===== config.mk =====
export PLATFORM = ihp-sg13g2
export DESIGN_NAME = mmio_io_bridge_flat
export DESIGN_NICKNAME = d
export VERILOG_FILES = /design/src/rtl/mmio_io_bridge_pkg.sv /design/src/rtl/mmio_io_bridge_if.sv /design/src/rtl/mmio_io_bridge_debounce.sv /design/src/rtl/mmio_io_bridge.sv /design/src/flat_wrapper.sv
export SDC_FILE = /design/constraint.sdc
export NUM_CORES = 1
export LEC_CHECK = 0
export BUFFER_PORTS_ARGS = -buffer_cell sg13g2_buf_1
export CAP_MARGIN = 15
export CORE_ASPECT_RATIO = 0.8
export CORE_MARGIN = 20
export CORE_UTILIZATION = 40
export DETAILED_ROUTE_END_ITERATION = 6
export PLACE_DENSITY_LB_ADDON = 0.12
export SLEW_MARGIN = 20
export SYNTH_ARGS = -nofsm -noshare
export SYNTH_HDL_FRONTEND = slang
export SYNTH_SLANG_ARGS = --single-unit

===== constraint.sdc =====
create_clock -name clk -period 9.8 [get_ports clk]
set_input_delay 1.96 -clock clk [delete_from_list [all_inputs] [get_ports clk]]
set_output_delay 1.96 -clock clk [all_outputs]
set_load 0.01 [all_outputs]

===== src/rtl/mmio_io_bridge_pkg.sv =====
// Shared register map, CTRL reset value and hex glyph table for the MMIO I/O bridge.
package mmio_io_bridge_pkg;

    localparam logic [7:0] REG_LED  = 8'h00;
    localparam logic [7:0] REG_SW   = 8'h04;
    localparam logic [7:0] REG_DISP = 8'h08;
    localparam logic [7:0] REG_CTRL = 8'h0C;
    localparam logic [7:0] REG_BTN  = 8'h10;

    localparam logic [31:0] CTRL_RST = 32'h0000_0F01;
    localparam int CTRL_EN_BIT   = 0;
    localparam int CTRL_MASK_LSB = 8;
    localparam int BTN_LVL_LSB   = 16;

    // Active-low a..g (bit0 = a), entry n is the glyph for hex digit n.
    localparam logic [15:0][6:0] HEX_SEG = {
        7'h0E, 7'h06, 7'h21, 7'h46, 7'h03, 7'h08, 7'h10, 7'h00,
        7'h78, 7'h02, 7'h12, 7'h19, 7'h30, 7'h24, 7'h79, 7'h40
    };

endpackage


===== src/rtl/mmio_io_bridge_if.sv =====
// Register-bus bundle between a CPU-side master and the I/O bridge.
interface mmio_io_bridge_if #(
    parameter int DATA_WIDTH = 32
);
    logic                    rd;
    logic [DATA_WIDTH/8-1:0] we;
    logic [7:0]              addr;
    logic [DATA_WIDTH-1:0]   data_in;
    logic [DATA_WIDTH-1:0]   data_out;
    logic                    rd_valid;

    modport master (output rd, we, addr, data_in, input data_out, rd_valid);
    modport slave  (input rd, we, addr, data_in, output data_out, rd_valid);
endinterface


===== src/rtl/mmio_io_bridge_debounce.sv =====
// One push-button: 2-flop synchroniser, mismatch run counter and accepted level.
module io_debounce #(
    parameter int DEBOUNCE_CYCLES = 500000
) (
    input  logic clk,
    input  logic rst,
    input  logic btn_i,
    output logic level_o,
    output logic rise_o
);
    localparam int CW = $clog2(DEBOUNCE_CYCLES);
    localparam logic [CW-1:0] CNT_MAX = CW'(DEBOUNCE_CYCLES - 1);

    logic          s1_q, s2_q;
    logic          level_q, level_d;
    logic [CW-1:0] cnt_q, cnt_d;

    // Any cycle where the synced input agrees with the level breaks the run.
    always_comb begin
        level_d = level_q;
        cnt_d   = '0;
        if (s2_q != level_q) begin
            if (cnt_q == CNT_MAX) level_d = s2_q;
            else                  cnt_d   = cnt_q + 1'b1;
        end
    end

    always_ff @(posedge clk or posedge rst) begin
        if (rst) begin
            s1_q    <= 1'b0;
            s2_q    <= 1'b0;
            level_q <= 1'b0;
            cnt_q   <= '0;
        end else begin
            s1_q    <= btn_i;
            s2_q    <= s1_q;
            level_q <= level_d;
            cnt_q   <= cnt_d;
        end
    end

    assign level_o = level_q;
    assign rise_o  = level_d & ~level_q;
endmodule


===== src/rtl/mmio_io_bridge.sv =====
// Memory-mapped bridge to LEDs, switches, debounced buttons and a scanned 7-segment display.
module mmio_io_bridge
    import mmio_io_bridge_pkg::*;
#(
    parameter int DATA_WIDTH      = 32,
    parameter int NUM_SW          = 16,
    parameter int NUM_LED         = 16,
    parameter int NUM_BTN         = 4,
    parameter int NUM_DIGITS      = 4,
    parameter int REFRESH_DIV     = 100000,
    parameter int DEBOUNCE_CYCLES = 500000
) (
    input  logic                  clk,
    input  logic                  rst,
    mmio_io_bridge_if.slave       bus,
    input  logic [NUM_SW-1:0]     sw,
    input  logic [NUM_BTN-1:0]    btn,
    output logic [NUM_LED-1:0]    led,
    output logic [6:0]            seg,
    output logic [NUM_DIGITS-1:0] an
);
    localparam int NBYTE  = DATA_WIDTH / 8;
    localparam int DISP_W = 4 * NUM_DIGITS;
    localparam int RW     = $clog2(REFRESH_DIV);
    localparam logic [RW-1:0] REF_MAX = RW'(REFRESH_DIV - 1);
    localparam logic [2:0]    DIG_MAX = 3'(NUM_DIGITS - 1);

    function automatic logic [DATA_WIDTH-1:0] merge(input logic [DATA_WIDTH-1:0] old,
                                                    input logic [DATA_WIDTH-1:0] wd,
                                                    input logic [DATA_WIDTH-1:0] m);
        return (old & ~m) | (wd & m);
    endfunction

    logic [NUM_LED-1:0]    led_q, led_d;
    logic [DISP_W-1:0]     disp_q, disp_d;
    logic                  en_q, en_d;
    logic [NUM_DIGITS-1:0] mask_q, mask_d;
    logic [NUM_BTN-1:0]    flag_q, flag_d, clr;
    logic [NUM_SW-1:0]     sw1_q, sw2_q;
    logic [RW-1:0]         ref_q, ref_d;
    logic [2:0]            dig_q, dig_d;
    logic [NUM_DIGITS-1:0] an_q, an_d, mask_sh;
    logic [6:0]            seg_q, seg_d;
    logic [DISP_W-1:0]     disp_sh;
    logic [DATA_WIDTH-1:0] dout_q, dout_d, rdata, wmask;
    logic [DATA_WIDTH-1:0] led_x, disp_x, ctrl_x, btn_x;
    logic                  rv_q, wr_en, wrap;
    logic [NUM_BTN-1:0]    btn_lvl, btn_rise;

    for (genvar gi = 0; gi < NUM_BTN; gi++) begin : g_btn
        io_debounce #(.DEBOUNCE_CYCLES(DEBOUNCE_CYCLES)) u_db (
            .clk     (clk),
            .rst     (rst),
            .btn_i   (btn[gi]),
            .level_o (btn_lvl[gi]),
            .rise_o  (btn_rise[gi])
        );
    end

    always_comb begin
        for (int b = 0; b < NBYTE; b++) wmask[8*b +: 8] = {8{bus.we[b]}};
    end
    assign wr_en = |bus.we;

    always_comb begin
        led_x  = DATA_WIDTH'(led_q);
        disp_x = DATA_WIDTH'(disp_q);
        ctrl_x = '0;
        ctrl_x[CTRL_EN_BIT] = en_q;
        ctrl_x[CTRL_MASK_LSB +: NUM_DIGITS] = mask_q;
        btn_x = '0;
        btn_x[NUM_BTN-1:0] = flag_q;
        btn_x[BTN_LVL_LSB +: NUM_BTN] = btn_lvl;
    end

    always_comb begin
        case (bus.addr)
            REG_LED:  rdata = led_x;
            REG_SW:   rdata = DATA_WIDTH'(sw2_q);
            REG_DISP: rdata = disp_x;
            REG_CTRL: rdata = ctrl_x;
            REG_BTN:  rdata = btn_x;
            default:  rdata = '0;
        endcase
    end

    // Register updates; a new press beats a same-cycle clear of its flag.
    always_comb begin
        led_d  = led_q;
        disp_d = disp_q;
        en_d   = en_q;
        mask_d = mask_q;
        clr    = '0;
        if (wr_en) begin
            case (bus.addr)
                REG_LED:  led_d  = NUM_LED'(merge(led_x, bus.data_in, wmask));
                REG_DISP: disp_d = DISP_W'(merge(disp_x, bus.data_in, wmask));
                REG_CTRL: begin
                    en_d   = 1'(merge(ctrl_x, bus.data_in, wmask) >> CTRL_EN_BIT);
                    mask_d = NUM_DIGITS'(merge(ctrl_x, bus.data_in, wmask) >> CTRL_MASK_LSB);
                end
                REG_BTN:  clr = bus.data_in[NUM_BTN-1:0] & wmask[NUM_BTN-1:0];
                default:  ;
            endcase
        end
        flag_d = (flag_q & ~clr) | btn_rise;
        dout_d = bus.rd ? rdata : dout_q;
    end

    // The scan outputs latch the digit being left on each wrap, so the
    // visible digit trails dig_q by one step.
    always_comb begin
        wrap    = (ref_q == REF_MAX);
        ref_d   = wrap ? '0 : ref_q + 1'b1;
        dig_d   = dig_q;
        if (wrap) dig_d = (dig_q == DIG_MAX) ? 3'd0 : dig_q + 3'd1;
        mask_sh = mask_q >> dig_q;
        disp_sh = disp_q >> {dig_q, 2'b00};
        an_d    = an_q;
        seg_d   = seg_q;
        if (wrap) begin
            if (en_q && mask_sh[0]) begin
                an_d  = ~(NUM_DIGITS'(1) << dig_q);
                seg_d = HEX_SEG[disp_sh[3:0]];
            end else begin
                an_d  = '1;
                seg_d = 7'h7F;
            end
        end
    end

    always_ff @(posedge clk or posedge rst) begin
        if (rst) begin
            led_q  <= '0;
            disp_q <= '0;
            en_q   <= CTRL_RST[CTRL_EN_BIT];
            mask_q <= '1;
            flag_q <= '0;
            sw1_q  <= '0;
            sw2_q  <= '0;
            ref_q  <= '0;
            dig_q  <= '0;
            an_q   <= '1;
            seg_q  <= 7'h7F;
            dout_q <= '0;
            rv_q   <= 1'b0;
        end else begin
            led_q  <= led_d;
            disp_q <= disp_d;
            en_q   <= en_d;
            mask_q <= mask_d;
            flag_q <= flag_d;
            sw1_q  <= sw;
            sw2_q  <= sw1_q;
            ref_q  <= ref_d;
            dig_q  <= dig_d;
            an_q   <= an_d;
            seg_q  <= seg_d;
            dout_q <= dout_d;
            rv_q   <= bus.rd;
        end
    end

    assign led          = led_q;
    assign seg          = seg_q;
    assign an           = an_q;
    assign bus.data_out = dout_q;
    assign bus.rd_valid = rv_q;
endmodule


===== src/flat_wrapper.sv =====
// flat-port wrapper written by rule: the top's interface ports become plain ports
module mmio_io_bridge_flat import mmio_io_bridge_pkg::*;
#(
    parameter int DATA_WIDTH      = 32,
    parameter int NUM_SW          = 16,
    parameter int NUM_LED         = 16,
    parameter int NUM_BTN         = 4,
    parameter int NUM_DIGITS      = 4,
    parameter int REFRESH_DIV     = 100000,
    parameter int DEBOUNCE_CYCLES = 500000
)
  (clk, rst, sw, btn, led, seg, an, bus_rd, bus_we, bus_addr, bus_data_in, bus_data_out, bus_rd_valid);
  mmio_io_bridge_if #(.DATA_WIDTH(DATA_WIDTH)) bus_i ();
  input  logic clk;
  input  logic rst;
  input  logic [NUM_SW-1:0] sw;
  input  logic [NUM_BTN-1:0] btn;
  output logic [NUM_LED-1:0] led;
  output logic [6:0] seg;
  output logic [NUM_DIGITS-1:0] an;
  input wire logic [$bits(bus_i.rd)-1:0] bus_rd;
  input wire logic [$bits(bus_i.we)-1:0] bus_we;
  input wire logic [$bits(bus_i.addr)-1:0] bus_addr;
  input wire logic [$bits(bus_i.data_in)-1:0] bus_data_in;
  output wire logic [$bits(bus_i.data_out)-1:0] bus_data_out;
  output wire logic [$bits(bus_i.rd_valid)-1:0] bus_rd_valid;
  assign bus_i.rd = bus_rd;
  assign bus_i.we = bus_we;
  assign bus_i.addr = bus_addr;
  assign bus_i.data_in = bus_data_in;
  assign bus_data_out = bus_i.data_out;
  assign bus_rd_valid = bus_i.rd_valid;
  mmio_io_bridge #(.DATA_WIDTH(DATA_WIDTH), .NUM_SW(NUM_SW), .NUM_LED(NUM_LED), .NUM_BTN(NUM_BTN), .NUM_DIGITS(NUM_DIGITS), .REFRESH_DIV(REFRESH_DIV), .DEBOUNCE_CYCLES(DEBOUNCE_CYCLES)) u_core (.clk(clk), .rst(rst), .bus(bus_i), .sw(sw), .btn(btn), .led(led), .seg(seg), .an(an));
endmodule

# After elaboration in Yosys (flattened, before gate mapping)
# Memory sizes are Yosys's and may differ from the RTL's.
# Cells that the tools add are included.
totals:
  latch_bits: 0
  mem_count: 1
  regBits: 225
  romBits: 112
  input_bits: 67
  ramBits: 0
  word_cells: 105
  out_inout_bits: 60
memory_table:
  columns: ["name", "depth", "width", "read_ports", "rd_ports_with_merged_regs", "write_ports", "line", "text"]
  rows:
  - ["(name not given)", 16, 7, 1, 0, 0, "mmio_io_bridge.sv:124", "seg_d = HEX_SEG[disp_sh[3:0]];"]
op_classes:
  multipliers: 0
  div_mod_pow: 0
  shifts: 3
  n_reduce_logical: 6
  n_mux: 24
  bitwise_logic: 21
  n_addsub: 6
  order_cmp: 1
  n_eq_ne: 14
op_table:
  columns: ["operator", "n"]
  rows:
  - ["19-bit two-way mux", 8]
  - ["20-bit one-hot mux with 5 select lines", 1]
  - ["19-bit by 1-bit adder with 19-bit output (second input constant)", 4]
  - ["19-bit equality test (second input constant)", 4]
  - ["16-bit AND", 3]
  - ["16-bit bitwise OR", 2]
  - ["17-bit by 1-bit adder with 17-bit output (second input constant)", 1]
  - ["17-bit equality test (second input constant)", 1]
  - ["17-bit two-way mux", 1]
  - ["8-bit by 4-bit equality test with 1-bit output (second input constant)", 2]
  - ["16-bit inverter", 1]
  - ["16-bit by 5-bit >> shifter with 4-bit output", 1]
  - ["7-bit two-way mux", 2]
  - ["12-bit AND", 1]
  - ["4-bit two-way mux", 3]
  - ["12-bit bitwise OR", 1]
  - ["4-bit AND", 2]
  - ["8-bit by 3-bit equality test with 1-bit output (second input constant)", 1]
  - ["8-bit by 5-bit equality test with 1-bit output (second input constant)", 1]
  - ["8-bit zero test", 1]
  - ["1-bit two-way mux", 8]
  - ["4-bit inverter", 2]
  - ["2-bit AND reduction", 3]
  - ["4-bit by 5-bit < comparator with 1-bit output (second input constant)", 1]
  - ["11 further kinds", 20]

# Depth between registers and ports, before layout
depth:
  ltp_word: 6
  depth_mapped: 9

# Modules after synthesis
# A second synthesis with hierarchy kept.
unflattened:
  hier_cells: 904
  hier_area_um2: 17827.8
modules_own_cells:
  columns: ["module", "area_each_um2", "seq_area_each_um2", "cells_per_inst", "instances"]
  rows:
  - ["mmio_io_bridge", 9975.1, 6123.6, 476, 1]
  - ["io_debounce", 1963.2, 1077.8, 107, 4]

# Worst setup path before layout
# Ideal clock, no wire load.
synth_path:
  kind: "input -> register"
  from: "in bus_addr[6]"
  to: "reg u_core.disp_q[4]"
  slack_ns: 6.857
  arrival_ns: 2.825
  path_stages: 8
  required_ns: 9.682
  path_cell_list: "or4_1 > buf_1 > nor3_2 > buf_4 > nand3_1 > buf_1 > buf_4 > mux2_1"
synth_between:
  elab_chain_cells: 2
synth_rtl:
  columns: ["item", "line", "text"]
  rows:
  - ["start: declaration", "flat_wrapper.sv:23", "input wire logic [$bits(bus_i.addr)-1:0] bus_addr;"]
  - ["8-bit by 4-bit equality test with 1-bit output", "mmio_io_bridge.sv:95", "case (bus.addr)"]
  - ["2-bit AND reduction (no source line)", null, null]
  - ["end signal: assignment", "mmio_io_bridge.sv:149", "disp_q <= disp_d;"]
  - ["end: declaration", "mmio_io_bridge.sv:35", "logic [DISP_W-1:0] disp_q, disp_d;"]
# Every way passes these cells.
# A chain may end at the register's enable or synchronous reset.

# Worst setup path after layout
layout_path:
  from: "in bus_addr[6]"
  to: "reg u_core.led_q[5], in the netlist u_core.led[5]"
layout_between:
  elab_chain_cells: 2
layout_rtl:
  columns: ["item", "line", "text"]
  rows:
  - ["8-bit zero test", "mmio_io_bridge.sv:95", null]
  - ["2-bit AND reduction (no source line)", null, null]
  - ["end signal: assignment", "mmio_io_bridge.sv:148", "led_q <= led_d;"]
  - ["end: declaration", "mmio_io_bridge.sv:34", "logic [NUM_LED-1:0] led_q, led_d;"]
# Every way passes these cells.

==> qor.csv <==
stage,metric,value,unit
floorplan,Rows,48,
floorplan,Starting Density,41.41,%
cts,Max clock buf depth,3,
layout,post-route cell area,0.01964,mm2
synthesis,Synth top area share,59.29,%
detailed_routing,DR WL/cell,29.59,um
synthesis,Yosys warning total,1,
layout,register area,0.01043,mm2
timing,final hold vios,0,
synthesis,#FFs+latches synth,213,
cts,# resized after CTS,0,
timing,Final Max Tran Viols,0,
synthesis,mux cell area share after synthesis,4.804,%
setup_path,critical path data arrival time,3.58,ns
global_routing,Total GRT Usage,6.459,%
cts,post-CTS setup buffer count,0,
synthesis,Avg Inst Size Synth,19.32,um2
detailed_routing,routed vias/inst,6.133,
detailed_routing,total number of vias,6440,
floorplan,die height,227.6,um
synthesis,synthesized cell area,0.01760,mm2
timing,final setup fails,0,
floorplan,tap cells,0,
timing,unrepaired setup endpoints after global routing,false,
timing,setup TNS,0,ns
floorplan,Die X-Extent,274.5,um
timing,max_slew headroom,77.45,%
detailed_routing,drt pass-1 iters,4,
layout,ANT cells,0,
global_routing,global-route wire length before repair,47.40,mm
cts,TritonCTS Sinks,213,
placement,Placed Area,0.01823,mm2
synthesis,Synth cell types,36,
synthesis,Post-Synthesis Cells,911,
setup_path,CP Class,input pin to flip-flop,
timing,min Tclk post-route,3.393,ns
synthesis,Simple-Gate Fraction of Synth Area,17.53,%
cts,Root Buffer,buf_8,
setup_path,"Max FO, Critical Path",7,
synthesis,"Seq/Total Area, Yosys",59.29,%
layout,multi-input logic area,0.006249,mm2
timing,clock skew,0.01101,ns
synthesis,XOR/XNOR Fraction of Synth Area,7.588,%
floorplan,Die ar.,0.06248,mm2
cts,clk slew on worst S/H paths,0.03,ns
run,Max Cap Viol,0,
run_status,status,"complete, no violations",
global_routing,largest net degree at the start of global routing,9,
synthesis,main combinational cell family by area after synthesis,simple AND/OR/NAND/NOR gates,
power,VDD IR-drop max,2877,uV
global_routing,vias in the first global route,6957,
setup_path,Worst EP required,9.98,ns
cts,CTS tree,done,
timing,worst-margin pin slew,0.5655,ns
setup_path,Critical Path Start Type,input pin,
cts,H-tree depth,2,
synthesis,synth top area cells,"dfrbpq_1 (59%), xor2_1 (4.3%), nor2_1 (4.2%), mux2_1 (3.5%), xnor2_1 (3.3%)",
synthesis,dominant cell type by area after synthesis,dfrbpq_1,
power,pwr/cell area,99.89,mW/mm2
synthesis,post-synthesis compound-gate area fraction,5.585,%
floorplan,core area,0.04250,mm2
detailed_routing,initial DRC count,213,
detailed_routing,number of nets with antenna violations after routing,0,
power,Leak,1526,nW
cts,clock latency on the worst-skew pair,0.30,ns
worst_hold_path,Hold Path Class,flip-flop to flip-flop,
layout,Nets,1117,
setup_path,Worst Setup End Kind,flip-flop,
timing,Tcrit/Tclk final,34.63,%
floorplan,I/O Pins,127,
global_routing,antenna violations before repair,0,
layout,Area growth syn-to-layout,11.59,%
global_routing,grt total ovfl,0,
placement,routability congestion estimate,0.5292,
placement,DP HPWL,23.72,mm
timing,max-fanout violation count,0,
cts,Post-CTS Hold Buffers,0,
layout,fillers,2487,
setup_path,flop2flop setup slack,8.28,ns
detailed_routing,Residual DRC,0,
placement,I/O Buffers,96,
cts,Num CTS Buffers,32,
timing,fmax,294.7,MHz
layout,share of cells above drive strength 1,4.286,%
detailed_routing,Routed WL,31.07,mm
-- per-stage QoR --
stage | power (mW) | cells | util [%] | hold slack, ns | worst slack [ns]
floorplan | 1.255 | 922 | - | 0.1836 | 4.025
global placement | 1.268 | 1016 | 42.89 | 0.1852 | 6.044
detailed placement | 1.268 | 1016 | 42.89 | 0.1854 | 6.065
CTS | 1.975 | 1050 | 46.21 | 0.1924 | 6.368
global route | 2.012 | 1050 | 46.21 | 0.1971 | 6.274
finish | 1.962 | 1050 | 46.21 | 0.1919 | 6.407
-- cells by family after synthesis --
logic type | Yosys count
compound gates | 100
mux | 40
xor+xnor | 92
simple gates | 344
buf+inv | 121
flops | 213
other cells | 1
-- flip-flops by register name, summed over array words and instances (netlist names), 7 cells and up --
name                     cells
u_core.g_btn.u_db.cnt_q     76
u_core.bus.data_out         20
u_core.ref_q                17
u_core.disp_q               16
u_core.led                  16
u_core.sw1_q                16
u_core.sw2_q                16
u_core.seg                   7
-- per-layer routing --
layer	share of wire [%]	GRT usage [%]	routed length [um]	vias to the layer above
Metal3	50	11.56	15420	32
Metal5	0	0	0	-
Metal1	-	-	-	3485
Metal4	0.35	0	108	0
Metal2	50	14.55	15540	2923
-- cells in the mapped netlist (all sizes together) --
library cell	count
a21o	8
a21oi	17
a221oi	4
a22oi	14
and2	11
and3	3
and4	13
buf	64
dfrbpq	213
inv	57
mux2	34
mux4	6
nand2	65
nand2b	11
nand3	40
nand3b	4
nand4	30
nor2	104
nor2b	24
nor3	16
nor4	12
o21ai	57
or2	4
or3	5
or4	2
tielo	1
xnor2	40
xor2	52
-- cells in the final DEF, fill, tap and decap left out, types with 13 or more instances in the layout --
| master | count |
|---|---|
| nand3_1 | 40 |
| buf_1 | 158 |
| and4_1 | 13 |
| nand2_1 | 63 |
| inv_1 | 57 |
| nand4_1 | 30 |
| o21ai_1 | 57 |
| nor2_1 | 102 |
| buf_16 | 28 |
| dfrbpq_1 | 213 |
| xor2_1 | 52 |
| a22oi_1 | 14 |
| a21oi_1 | 17 |
| xnor2_1 | 40 |
| nor2b_1 | 23 |
| mux2_1 | 34 |
-- path summary, 6_finish.rpt --
| check | endpoint | depth (start not counted) | from |
|---|---|---|---|
| max in group asynchronous | u_core.g_btn[1].u_db.level_o$_DFF_PP0_ | 7 | rst |
| min reg2reg | u_core.g_btn[2].u_db.s2_q$_DFF_PP0_ | 0 | u_core.g_btn[2].u_db.s1_q$_DFF_PP0_ |
| min | u_core.g_btn[2].u_db.s2_q$_DFF_PP0_ | 0 | u_core.g_btn[2].u_db.s1_q$_DFF_PP0_ |
| max reg2reg | u_core.seg[6]$_DFFE_PP1P_ | 6 | u_core.dig_q[0]$_DFFE_PP0P_ |
| max | u_core.led[5]$_DFFE_PP0P_ | 7 | bus_addr[6] |
| min in group asynchronous | u_core.sw2_q[8]$_DFF_PP0_ | 2 | rst |
-- worst max-delay path: stages --
cell     delay [ns]
buf_1          0.05
or4_1          0.27
nor3_2         0.25
buf_1          0.24
nand3_1        0.40
buf_1          0.24
mux2_1         0.16
-- final cells by class --
| type | count | share of cell area (%) |
|---|---|---|
| sequential | 213 | 53.13 |
| multi-input combinational | 576 | 31.82 |
| timing repair buffer | 158 | 5.839 |
| inverter | 57 | 1.580 |
| tie | 12 | 0.4435 |
| clock buffer | 34 | 7.188 |
-- where the power goes --
part           switching (mW)  internal (mW)  total (mW)
Sequential            0.00974           1.19        1.20
Combinational          0.0365         0.0194      0.0560
Clock                   0.245          0.457       0.704
No activity file was read; power rests on OpenSTA's default activity.
